### config.mk
export PLATFORM = asap7
export DESIGN_NAME = bf16_sub_seq
export DESIGN_NICKNAME = d
export VERILOG_FILES = /design/src/rtl/bf16_pkg.sv /design/src/rtl/bf16_special_detect.sv /design/src/rtl/bf16_sub_seq.sv
export SDC_FILE = /design/constraint.sdc
export NUM_CORES = 1
export LEC_CHECK = 0
export BUFFER_PORTS_ARGS = -buffer_cell BUFx2_ASAP7_75t_R
export CORE_MARGIN = 1
export CORE_UTILIZATION = 55
export CORNER = BC
export CTS_CLUSTER_DIAMETER = 15
export DETAILED_ROUTE_END_ITERATION = 16
export MAX_ROUTING_LAYER = M5
export PLACE_DENSITY = 0.76
export SLEW_MARGIN = 20
export SYNTH_ARGS = -nofsm -noshare
export SYNTH_HDL_FRONTEND = slang
export SYNTH_SLANG_ARGS = --single-unit
### constraint.sdc
# times in ps, capacitances in fF
create_clock -name clk -period 670 [get_ports clk]
set_input_delay 100.5 -clock clk [delete_from_list [all_inputs] [get_ports clk]]
set_output_delay 100.5 -clock clk [all_outputs]
set_load 2 [all_outputs]
### src/rtl/bf16_pkg.sv
// Shared BF16 definitions for the sequential subtractor and its companions.
//   - field widths and special-value encodings
//   - FSM state encoding for bf16_sub_seq
//   - flag bundle and per-operand classification structs
//   - is_nan() helper
package bf16_pkg;

  localparam int EXP_W  = 8;
  localparam int MANT_W = 7;

  localparam logic [15:0]      BF16_QNAN = 16'h7FC0;
  localparam logic [15:0]      BF16_PINF = 16'h7F80;
  localparam logic [15:0]      BF16_NINF = 16'hFF80;
  localparam logic [EXP_W-1:0] EXP_MAX   = 8'hFF;

  typedef enum logic [2:0] {IDLE, CHECK, ALIGN, SUB, NORM, DONE} sub_state_t;

  // Status flags that travel with a result.
  typedef struct packed {
    logic zero;
    logic underflow;
    logic overflow;
    logic qnan;
    logic snan;
    logic pinf;
    logic ninf;
  } bf16_flags_t;

  // Per-operand classification. Denormals count as zero (flush-to-zero).
  typedef struct packed {
    logic zero;
    logic inf;
    logic nan;
    logic snan;
  } op_class_t;

  function automatic logic is_nan(input logic [15:0] x);
    return (x[14:7] == EXP_MAX) && (x[6:0] != '0);
  endfunction

endpackage

### src/rtl/bf16_special_detect.sv
// Combinational BF16 special-case classifier for an effective addition a + b
// (a subtractor feeds it the sign-flipped subtrahend).
//   a, b        : BF16 operands (b already carries its effective sign)
//   cls_a/cls_b : zero / inf / nan / snan per operand
//   spec_result : result to use when either operand is zero, inf or NaN
//   spec_flags  : flags matching spec_result
// An operand pair is special exactly when any class bit of either is set.
module bf16_special_detect
  import bf16_pkg::*;
(
  input  logic [15:0] a,
  input  logic [15:0] b,
  output op_class_t   cls_a,
  output op_class_t   cls_b,
  output logic [15:0] spec_result,
  output bf16_flags_t spec_flags
);

  function automatic op_class_t classify(input logic [15:0] x);
    op_class_t c;
    c.zero = (x[14:7] == '0);
    c.inf  = (x[14:7] == EXP_MAX) && (x[6:0] == '0);
    c.nan  = is_nan(x);
    c.snan = c.nan && !x[6];
    return c;
  endfunction

  assign cls_a = classify(a);
  assign cls_b = classify(b);

  // Precedence: NaN, then infinities, then zeros.
  always_comb begin
    spec_result = 16'h0000;
    spec_flags  = '0;
    if (cls_a.nan || cls_b.nan) begin
      spec_result     = BF16_QNAN;
      spec_flags.qnan = 1'b1;
      spec_flags.snan = cls_a.snan || cls_b.snan;
    end else if (cls_a.inf && cls_b.inf) begin
      // Opposing infinities under effective addition have no value.
      if (a[15] != b[15]) begin
        spec_result     = BF16_QNAN;
        spec_flags.qnan = 1'b1;
      end else begin
        spec_result     = a[15] ? BF16_NINF : BF16_PINF;
        spec_flags.pinf = !a[15];
        spec_flags.ninf = a[15];
      end
    end else if (cls_a.inf) begin
      spec_result     = a[15] ? BF16_NINF : BF16_PINF;
      spec_flags.pinf = !a[15];
      spec_flags.ninf = a[15];
    end else if (cls_b.inf) begin
      spec_result     = b[15] ? BF16_NINF : BF16_PINF;
      spec_flags.pinf = !b[15];
      spec_flags.ninf = b[15];
    end else if (cls_a.zero && cls_b.zero) begin
      spec_flags.zero = 1'b1;
    end else if (cls_a.zero) begin
      spec_result = b;
    end else if (cls_b.zero) begin
      spec_result = a;
    end
  end

endmodule

### src/rtl/bf16_sub_seq.sv
// Multi-cycle BF16 subtractor: result = a - b, truncating, denormals flushed.
// Alignment and normalization move one bit per cycle.
//   clk, rst_n           : clock, async active-low reset
//   in_valid/in_ready    : operand handshake (in_ready only in IDLE)
//   a, b                 : minuend, subtrahend
//   out_valid/out_ready  : result handshake; result/flags held until taken
//   result + 7 flags     : difference and its status
// ALIGN_LIMIT (>=1) caps alignment cycles; larger exponent gaps flush the
// smaller operand to zero.
module bf16_sub_seq
  import bf16_pkg::*;
#(
  parameter int unsigned ALIGN_LIMIT = 9
) (
  input  logic        clk,
  input  logic        rst_n,
  input  logic        in_valid,
  output logic        in_ready,
  input  logic [15:0] a,
  input  logic [15:0] b,
  output logic        out_valid,
  input  logic        out_ready,
  output logic [15:0] result,
  output logic        zero,
  output logic        underflow,
  output logic        overflow,
  output logic        qNaN,
  output logic        sNaN,
  output logic        positive_inf,
  output logic        negative_inf
);

  localparam int               CNT_W   = $clog2(ALIGN_LIMIT + 1);
  localparam logic [EXP_W-1:0] LIMIT_E = EXP_W'(ALIGN_LIMIT);

  sub_state_t        state;
  logic [15:0]       op_a, op_b;      // op_b holds the negated subtrahend
  logic              sign_q, eff_sub, flush_q, spec_q;
  logic [EXP_W-1:0]  exp_q;
  logic [MANT_W:0]   lg_sig, sm_sig;
  logic [MANT_W+1:0] mag;             // bit 8 is the add carry
  logic [CNT_W-1:0]  cnt;
  logic [15:0]       result_q;
  bf16_flags_t       flags_q;
  logic              out_valid_q, in_ready_q;

  op_class_t         cls_a, cls_b;
  logic [15:0]       spec_result;
  bf16_flags_t       spec_flags;
  logic              special;

  bf16_special_detect u_detect (
    .a           (op_a),
    .b           (op_b),
    .cls_a       (cls_a),
    .cls_b       (cls_b),
    .spec_result (spec_result),
    .spec_flags  (spec_flags)
  );

  assign special = (|cls_a) || (|cls_b);

  // Magnitude ordering; ties keep a as the larger operand.
  logic             a_big;
  logic [15:0]      big_op, sml_op;
  logic [EXP_W-1:0] exp_diff;
  logic [MANT_W+1:0] mag_shl;

  assign a_big    = op_a[14:0] >= op_b[14:0];
  assign big_op   = a_big ? op_a : op_b;
  assign sml_op   = a_big ? op_b : op_a;
  assign exp_diff = big_op[14:7] - sml_op[14:7];
  assign mag_shl  = {mag[MANT_W:0], 1'b0};

  always_ff @(posedge clk or negedge rst_n) begin
    if (!rst_n) begin
      state       <= IDLE;
      op_a        <= '0;
      op_b        <= '0;
      sign_q      <= 1'b0;
      eff_sub     <= 1'b0;
      flush_q     <= 1'b0;
      spec_q      <= 1'b0;
      exp_q       <= '0;
      lg_sig      <= '0;
      sm_sig      <= '0;
      mag         <= '0;
      cnt         <= '0;
      result_q    <= 16'h0000;
      flags_q     <= '0;
      out_valid_q <= 1'b0;
      in_ready_q  <= 1'b1;
    end else begin
      case (state)
        IDLE: if (in_valid) begin
          op_a       <= a;
          op_b       <= {~b[15], b[14:0]};
          flags_q    <= '0;
          spec_q     <= 1'b0;
          in_ready_q <= 1'b0;
          state      <= CHECK;
        end
        CHECK: if (special) begin
          // Specials still pass through SUB so every result spends at
          // least two cycles in flight.
          spec_q   <= 1'b1;
          result_q <= spec_result;
          flags_q  <= spec_flags;
          state    <= SUB;
        end else begin
          sign_q  <= big_op[15];
          exp_q   <= big_op[14:7];
          lg_sig  <= {1'b1, big_op[6:0]};
          sm_sig  <= {1'b1, sml_op[6:0]};
          eff_sub <= op_a[15] ^ op_b[15];
          flush_q <= exp_diff > LIMIT_E;
          cnt     <= (exp_diff > LIMIT_E) ? CNT_W'(ALIGN_LIMIT) : CNT_W'(exp_diff);
          state   <= (exp_diff == '0) ? SUB : ALIGN;
        end
        ALIGN: begin
          sm_sig <= (cnt == CNT_W'(1) && flush_q) ? '0 : (sm_sig >> 1);
          cnt    <= cnt - CNT_W'(1);
          if (cnt == CNT_W'(1)) state <= SUB;
        end
        SUB: if (spec_q) begin
          out_valid_q <= 1'b1;
          state       <= DONE;
        end else begin
          mag   <= eff_sub ? ({1'b0, lg_sig} - {1'b0, sm_sig})
                           : ({1'b0, lg_sig} + {1'b0, sm_sig});
          state <= NORM;
        end
        NORM: begin
          if (mag[MANT_W+1]) begin
            if (exp_q == EXP_MAX - 8'd1) begin
              result_q         <= sign_q ? BF16_NINF : BF16_PINF;
              flags_q.overflow <= 1'b1;
              flags_q.pinf     <= !sign_q;
              flags_q.ninf     <= sign_q;
            end else begin
              result_q <= {sign_q, exp_q + 8'd1, mag[MANT_W:1]};
            end
            out_valid_q <= 1'b1;
            state       <= DONE;
          end else if (mag == '0) begin
            result_q     <= 16'h0000;
            flags_q.zero <= 1'b1;
            out_valid_q  <= 1'b1;
            state        <= DONE;
          end else if (mag[MANT_W]) begin
            result_q    <= {sign_q, exp_q, mag[MANT_W-1:0]};
            out_valid_q <= 1'b1;
            state       <= DONE;
          end else if (exp_q == 8'd1) begin
            // A further left shift would need exponent 0.
            result_q          <= 16'h0000;
            flags_q.underflow <= 1'b1;
            flags_q.zero      <= 1'b1;
            out_valid_q       <= 1'b1;
            state             <= DONE;
          end else begin
            mag   <= mag_shl;
            exp_q <= exp_q - 8'd1;
            // Finish on the shift that lands the leading one.
            if (mag_shl[MANT_W]) begin
              result_q    <= {sign_q, exp_q - 8'd1, mag_shl[MANT_W-1:0]};
              out_valid_q <= 1'b1;
              state       <= DONE;
            end
          end
        end
        DONE: if (out_ready) begin
          out_valid_q <= 1'b0;
          in_ready_q  <= 1'b1;
          state       <= IDLE;
        end
        default: state <= IDLE;
      endcase
    end
  end

  assign in_ready     = in_ready_q;
  assign out_valid    = out_valid_q;
  assign result       = result_q;
  assign zero         = flags_q.zero;
  assign underflow    = flags_q.underflow;
  assign overflow     = flags_q.overflow;
  assign qNaN         = flags_q.qnan;
  assign sNaN         = flags_q.snan;
  assign positive_inf = flags_q.pinf;
  assign negative_inf = flags_q.ninf;

endmodule

==> qor.csv, run 1 <==
metric;value;unit
setup.worst_path.start_class;flip-flop;
cp-end-kind;flip-flop;
grt_use_m2;0.286;
ys_warn_count;1;
syn-mean-instance-area;0.130;um^2
place_congestion;0.694;
m4_usage;0.0165;
p_sw;926;uW
min_period_over_period;0.641;
postRouteAntennaNets;0;
min_period;430;ps
layout-drive-gt1-share;0.271;
synth-seq-area-share;0.350;
setup_violations;0;
dp_hpwl;1730;um
run_status;finished, final reports clean;
reg2regPathDepth;11;
grt_pass1_vias;7096;
drt-total-wl;2310;um
drc;0;
place_area;116;um^2
hold_viol;0;
rsz0062_at_grt;no;
via_per_inst;7.77;
p_comb_frac;0.641;
cts_tree;done;
grt_max_degree;67;
drt_iter0_markers;353;
syn_inst;840;
grt_pass1_wl;3680;um
drv_slew;0;
worstHoldPathCells;1;
vias;8234;
synth_cell_types;41;
htreeDepth;3;
cellLeakagePower;63.4;nW
wire_per_inst;2.18;um
path_buf_inv;0;
finClkSkew;3.82;ps
power.internal;1.15;mW
cts-root-buf;BUFx4;
fin_setup_tns;0;ps
die_area;259;um^2
m3_usage;0.207;
final_nets;996;
max_freq;2330;MHz
hold_ws;37.6;ps
netlist.area_leader.share;0.350;
clock_sinks;101;
first_pass_iters;6;
area_delta_synth_final;8.78;%
io_buffers;60;
seqCellArea;38.3;um^2
clock_latency;50;ps
crit_family;simple AND/OR/NAND/NOR gates;
core;193;um^2
critPathMaxFanout;27;
powerDensity;17400;mW/mm^2
cp_num_cells;11;
hold_path.class;flip-flop to flip-flop;
maxCapViolCount;0;
cp_cell_sequence;XNOR2x1 > AND4x1 > AND5x2 > NAND2x2 > AO21x1 > NAND2x2 > OAI21x1 > AO32x1 > XOR2x2 > OR4x2 > OAI21x1;
n_antenna_cell;0;
ys_ff_latch;101;
synth_top_area_cell;DFFASRHQNx1;
crit_slowest_cell;DFFASRHQNx1;
io_pins;61;
ir_drop;0.00541;V
switching_share;0.446;
criticalPathCategory;flip-flop to flip-flop;
grt-ovfl-total;0;
cp_data_arrival_time;466;ps
p_clk_frac;0.075;
relSlewSlack;0.434;
post_cts.repair.setup_buffers;0;
tightest_slew;181;ps
seqPwrFrac;0.284;
final_area;119;um^2
yosys-top-cells-area;DFFASRHQNx1 35%, AO21x1 9.1%, OA211x2 4.7%;
row_count;51;
gr-usage-all-layers;0.141;
chipWidth;16.1;um
cts_made_buffers;9;
clk_pin_slew;23;ps
nFillCells;1100;
multi_input_comb_area;61.8;um^2
synth_area;109;um^2
post_cts_resized;0;
clockBufferDepth;2;
die_h;16.1;um
cts_hold_buf;0;
start_util;0.566;
grt_busiest_layer;M2;
cp_data_required_time;706;ps
crit_path_max_incr_delay;68;ps
==> worst paths after layout <==
kind / startpoint / endpoint / slack, ps
max: op_a[9] / cnt[1] / 240
min: lg_sig[7] / lg_sig[7] / 38
max reg2reg: op_a[9] / cnt[1] / 240
min reg2reg: lg_sig[7] / lg_sig[7] / 38
max in group asynchronous: rst_n / qNaN / 487
min in group asynchronous: rst_n / op_a[8] / 75
==> sequential cells by signal, summed over array words and instances (netlist names), 3 cells and up <==
signal  cells
state       3
exp_q       8
mag         9
sm_sig      8
op_b       16
result     16
lg_sig      8
cnt         4
op_a       16
==> metal layers <==
| layer | wire (um) | vias to the layer above |
|---|---|---|
| M6 | 0 | 0 |
| M7 | 0 | - |
| M5 | 36 | 0 |
| M1 | - | 3066 |
| M3 | 1090 | 598 |
| M4 | 285 | 33 |
| M2 | 891 | 4537 |
==> metrics by stage <==
step           std cells  total power [mW]   util  setup WS (ps)
2_1_floorplan        940              1.80      -            329
3_3_place_gp        1042              1.90  0.601            255
3_5_place_dp        1042              1.91  0.601            252
4_1_cts             1058              2.06  0.612            247
5_1_grt             1060              2.15  0.616            230
6_report            1060              2.07  0.616            240
==> Yosys cell counts (all sizes together) <==
master	number
XNOR2	24
NAND2	39
FA	7
OAI21	12
AND4	22
AO32	4
AND3	32
OA31	1
OAI22	5
AO221	8
OA22	3
OR2	13
OA21	35
OA33	1
AO22	4
TIEHI	1
OR4	7
XOR2	6
OA222	15
MAJ	8
BUF	61
AOI211	3
AND2	28
OR3	33
NOR2	52
AOI22	9
AOI21	40
DFFASRHQN	101
INV	99
OA211	44
AND5	5
OR5	4
AO21	114
==> cell families after synthesis <==
family / count (synthesis) / synth area share
compound gates: 298 / 0.301
simple gates: 235 / 0.197
buf+inv: 160 / 0.0851
flops: 101 / 0.350
xor+xnor: 30 / 0.0444
fa+ha+maj: 15 / 0.0227
other cells: 1 / 0.000400
==> cell type report <==
| cell class | instances | share of cell area |
|---|---|---|
| multi-input cells | 578 | 0.519 |
| clock buffers | 13 | 0.0156 |
| well taps | 102 | 0.0250 |
| clock inverters | 3 | 0.00220 |
| flip-flops and latches | 101 | 0.322 |
| tie cells | 101 | 0.0371 |
| repair buffers | 63 | 0.0429 |
| inverters | 99 | 0.0365 |
==> placed cells by master, fill, tap and decap left out, drive strengths merged, types with 24 or more instances in the layout <==
cell type  instances
AO21             114
INV              102
DFFASRHQN        101
TIEHI            101
BUF               76
NOR2              52
OA211             44
AOI21             40
NAND2             39
OA21              35
OR3               33
AND3              32
AND2              28
XNOR2             24
==> power by group through the flow <==
stage / Sequential, mW / Combinational, mW / Clock (mW)
2_1_floorplan: 0.494 / 1.31 / 0
3_3_place_gp: 0.592 / 1.31 / 0
3_5_place_dp: 0.595 / 1.31 / 0
4_1_cts: 0.587 / 1.32 / 0.157
5_1_grt: 0.601 / 1.38 / 0.162
6_report: 0.589 / 1.33 / 0.156
No activity file was read; power rests on OpenSTA's default activity.
==> run 2: changes to the inputs <==
==> constraint.sdc (replaced) <==
# times in ps, capacitances in fF
create_clock -name clk -period 449 [get_ports clk]
set_input_delay 67.35 -clock clk [delete_from_list [all_inputs] [get_ports clk]]
set_output_delay 67.35 -clock clk [all_outputs]
set_load 2 [all_outputs]
==> run 2 against run 1 <==
Against the previous run:
- routed wire length about the same
- core utilization up 0.068 points
- critical path depth up 1
- sequential share of layout area about the same
- first-iteration DRC count down 16%
- worst setup slack worse by 170 ps
- cell count up 0.57%
- sequential power up 48%
- combinational power up 50%
- cell area up 0.11%
- critical endpoint unchanged
- largest cell class unchanged
- highest routed layer unchanged
==> qor.csv, run 2 (synthesis gave the netlist of run 1 again) <==
metric;value;unit
drt_iter0_markers;298;
setup_violations;0;
clock_sinks;101;
rsz0062_at_grt;no;
die_area;259;um^2
cts-root-buf;BUFx4;
core;193;um^2
seqCellArea;38.3;um^2
r2r-start;op_a[9];
cp_cell_sequence;XNOR2x1 > AND4x1 > AND5x2 > NAND2x2 > AO21x1 > BUFx3 > AND2x2 > OA21x2 > OA21x2 > OR3x1 > OR4x2 > OAI21x1;
via_per_inst;7.68;
setup_ws;70.6;ps
critPathMaxFanout;26;
maxCapViolCount;0;
cp-end-kind;flip-flop;
max_freq;2640;MHz
multi_input_comb_area;61.8;um^2
postRouteAntennaNets;0;
drc;0;
cellLeakagePower;63.5;nW
vias;8186;
cts_hold_buf;0;
crit_slowest_cell;DFFASRHQNx1;
drt-total-wl;2310;um
area_delta_synth_final;8.90;%
rrSetupSlack;71;ps
hold_viol;0;
first_pass_iters;4;
switching_share;0.445;
hold_path.class;primary input to flip-flop;
p_clk_frac;0.073;
reg2regPathDepth;12;
p_sw;1.37;mW
place_congestion;0.666;
crit_end;cnt[1];
tightest_slew;205;ps
io_pins;61;
post_cts.repair.setup_buffers;0;
cp_data_required_time;485;ps
n_antenna_cell;0;
fin_setup_tns;0;ps
io_buffers;60;
min_period;378;ps
reg2reg_to;cnt[1];
start_util;0.566;
hold_start;b[11];
crit_path_frequent_cell;OA21x2;
criticalPathCategory;flip-flop to flip-flop;
wire_per_inst;2.17;um
relSlewSlack;0.360;
p_comb_frac;0.644;
cts_tree;done;
final_nets;1002;
drv_slew;0;
die_h;16.1;um
finClkSkew;4.35;ps
power.internal;1.71;mW
layout-drive-gt1-share;0.276;
final_cell_mix;114 x AO21x1, 101 x DFFASRHQNx1, 101 x TIEHIx1;
cts_made_buffers;9;
row_count;51;
setup.worst_path.start_class;flip-flop;
nFillCells;1116;
clockBufferDepth;2;
seqPwrFrac;0.283;
ir_drop;0.00737;V
startpoint;op_a[9];
gr-usage-all-layers;0.141;
grt-ovfl-total;0;
powerDensity;25900;mW/mm^2
clk_pin_slew;24;ps
min_period_over_period;0.843;
final_common_cell;AO21x1;
crit_path_max_incr_delay;69;ps
post_cts_resized;0;
chipWidth;16.1;um
dpl_worst_slack;80.5;ps
grt_pass1_wl;3700;um
htreeDepth;3;
dp_hpwl;1740;um
run_status;finished, final reports clean;
grt_max_degree;67;
power;3.08;mW
grt_pass1_vias;7092;
clock_latency;51;ps
cp_data_arrival_time;414;ps
[run 2: final cells by class]
class / instances / area share
clock buffer: 15 / 0.0165
timing repair buffer: 69 / 0.0443
tie: 101 / 0.0371
inverter: 99 / 0.0365
multi-input combinational: 578 / 0.519
clock inverter: 1 / 0.000856
sequential: 101 / 0.321
tap: 102 / 0.0250
[run 2: how the worst min path moves through the flow]
stage,to,slack [ps],cells past startpoint
final,op_b[11],26,2
after global routing,op_b[12],23,2
after CTS,op_b[11],24,2
after detailed placement,lg_sig[7],37,1
after global placement,lg_sig[7],37,1
after floorplan,lg_sig[7],36,1
[run 2: per-layer routing]
| layer | global-route usage | wire length, um |
|---|---|---|
| M2 | 0.282 | 884 |
| M3 | 0.206 | 1110 |
| M4 | 0.0231 | 285 |
| M5 | 0.0204 | 33 |
| M6 | - | 0 |
| M7 | - | 0 |
[run 2: per-stage QoR]
step | cells | utilization | area [um^2] | hold WS (ps)
global placement | 1050 | 0.606 | 117 | 37.2
detailed placement | 1050 | 0.606 | 117 | 37.2
global route | 1066 | 0.616 | 119 | 22.6
floorplan | 940 | - | 114 | 36.0
finish | 1066 | 0.616 | 119 | 26.3
CTS | 1066 | 0.616 | 119 | 24.4
[run 2: worst max-delay path: cells and delay by family, from the launching register on]
family | cells | cell delay, ps
buffers and inverters | 1 | 30
DFF | 1 | 69
and+or+nand+nor | 6 | 154
xor gates and xnor gates | 1 | 33
AOI/OAI and AO/OA | 4 | 68
[run 2: power groups by stage]
stage / registers (mW) / logic (mW) / clock network [mW]
5_1_grt: 0.887 / 2.06 / 0.235
3_5_place_dp: 0.880 / 1.97 / 0
3_3_place_gp: 0.876 / 1.95 / 0
2_1_floorplan: 0.736 / 1.95 / 0
6_report: 0.871 / 1.99 / 0.225
4_1_cts: 0.869 / 1.97 / 0.227
==> run 3: changes to the inputs <==
--- a/config.mk
+++ b/config.mk
@@ -12,7 +12,7 @@
 export CTS_CLUSTER_DIAMETER = 15
 export DETAILED_ROUTE_END_ITERATION = 16
 export MAX_ROUTING_LAYER = M5
-export PLACE_DENSITY = 0.76
+export PLACE_DENSITY = 0.79
 export SLEW_MARGIN = 20
 export SYNTH_ARGS = -nofsm -noshare
 export SYNTH_HDL_FRONTEND = slang
==> constraint.sdc (replaced) <==
# times in ps, capacitances in fF
create_clock -name clk -period 320 [get_ports clk]
set_input_delay 48 -clock clk [delete_from_list [all_inputs] [get_ports clk]]
set_output_delay 48 -clock clk [all_outputs]
set_load 2 [all_outputs]
==> run 3 against run 2 <==
Against the previous run:
- the run now ends with setup timing unresolved
- cell area grew 6.4%
- register-to-register slack lost 91 ps
- sequential cell count is the same
- sequential share of layout area shrank 1.9 points
- via count grew 5.1%
- cell count grew 7.6%
- die area is the same
- total power grew 50%
- maximum frequency grew 11%
- sequential power grew 23%
- critical endpoint is now mag[7]
- highest routed layer unchanged
==> qor.csv, run 3 (synthesis gave the netlist of run 1 again) <==
metric;value;unit
dp.cells;1117;
final_common_cell;AO21x1;
dr_wl_m4;286;um
drv_slew;0;
n_antenna_cell;0;
wl_m3;1130;um
power;4.62;mW
clock_latency;52;ps
tightest_slew;135;ps
drc;0;
grt_pass1_wl;3690;um
vias;8603;
final_cell_mix;113 x AO21x1, 101 x DFFASRHQNx1, 101 x TIEHIx1;
htreeDepth;3;
setup_violations;3;
postRouteAntennaNets;0;
cts-root-buf;BUFx4;
place_congestion;0.687;
rsz0062_at_grt;yes;
grt_max_degree;34;
setup.worst_path.start_class;flip-flop;
clockBufferDepth;2;
die_area;259;um^2
maxCapViolCount;0;
r2r-start;sm_sig[0];
final_area;127;um^2
cts_tree;done;
place_area;123;um^2
layout-drive-gt1-share;0.337;
max_freq;2940;MHz
min_period;340;ps
final_nets;1083;
area_delta_synth_final;15.9;%
startpoint;sm_sig[0];
cts_made_buffers;9;
clk_pin_slew;24;ps
run_status;complete, but fails checks;
multi_input_comb_area;62.0;um^2
first_pass_iters;4;
drt_iter0_markers;282;
ir_drop;0.0103;V
critPathMaxFanout;2;
seqCellArea;38.3;um^2
io_buffers;60;
layoutNonFillerInstCount;1147;
die_h;16.1;um
wl_m2;874;um
cellLeakagePower;70.7;nW
core;193;um^2
hold_start;a[7];
cp-end-kind;flip-flop;
nFillCells;1047;
io_pins;61;
dp_hpwl;1820;um
grt-ovfl-total;0;
via_per_inst;7.50;
setup_ws;-20.3;ps
start_util;0.566;
fin_util;0.656;
relSlewSlack;0.579;
dpl_worst_slack;-16.3;ps
cp_data_arrival_time;378;ps
hold_viol;0;
violations;setup timing;
hold_path.class;primary input to flip-flop;
wire_per_inst;2.03;um
hold_ws;5.81;ps
chipWidth;16.1;um
rrSetupSlack;-20;ps
cp_data_required_time;357;ps
clock_sinks;101;
powerDensity;36400;mW/mm^2
grt_pass1_vias;7537;
row_count;51;
drt-total-wl;2330;um
min_period_over_period;1.06;
criticalPathCategory;flip-flop to flip-flop;
fin_setup_tns;-31.9;ps
finClkSkew;5.00;ps
gr-usage-all-layers;0.140;
-- run 3: changes by cell type in the layout (fill, tap and decap cells not counted), moves of 2 or more --
| cell | previous run | this run |
|---|---|---|
| BUFx3 | 7 | 82 |
| BUFx6f | 2 | 7 |
| BUFx8 | 6 | 1 |
| INVx4 | 0 | 2 |
-- run 3: final cells by class --
cell class,instances,area share
tap,102,0.0235
inverter,99,0.0344
clock inverter,5,0.00552
sequential,101,0.302
tie,101,0.0348
multi-input combinational,578,0.489
timing repair buffer,150,0.100
clock buffer,11,0.0105
-- run 3: repair_timing --
item                       4_1_cts  5_1_grt
setup endpoints to repair        5        7
setup buffers                    2       11
hold buffers                     0        0
gates resized for setup          1        9
pin swaps                        1       10
gates cloned                     0        1
-- run 3: metal layers --
layer,track usage,share of wire,up-vias
M6,-,0,0
M3,0.213,0.49,599
M7,-,0,-
M2,0.274,0.38,4722
M5,0.0205,0.014,0
M1,-,-,3240
M4,0.0195,0.12,42
-- run 3: worst paths after layout --
check,to,cells past startpoint
min in group asynchronous,mag[0],1
max,mag[7],14
max in group asynchronous,lg_sig[6],2
max reg2reg,mag[7],14
min reg2reg,lg_sig[7],1
min,op_a[7],2
-- run 3: worst max-delay path, stage by stage, from the launching register on --
cell and delay, ps:
DFFASRHQNx1 46, INVx1 11, NAND2x1 10, XNOR2x2 28, FAx1 17, INVx1 12, FAx1 22, FAx1 23
FAx1 21, INVx1 12, FAx1 22, FAx1 25, FAx1 42, OA222x2 26, NOR2x1 7
-- run 3: power by group --
group | internal (mW) | switching, mW | leakage (nW) | total [mW]
registers | 0.817 | 0.249 | 11.8 | 1.07
clock network | 0.115 | 0.174 | 1.44 | 0.289
logic | 1.68 | 1.58 | 57.4 | 3.26
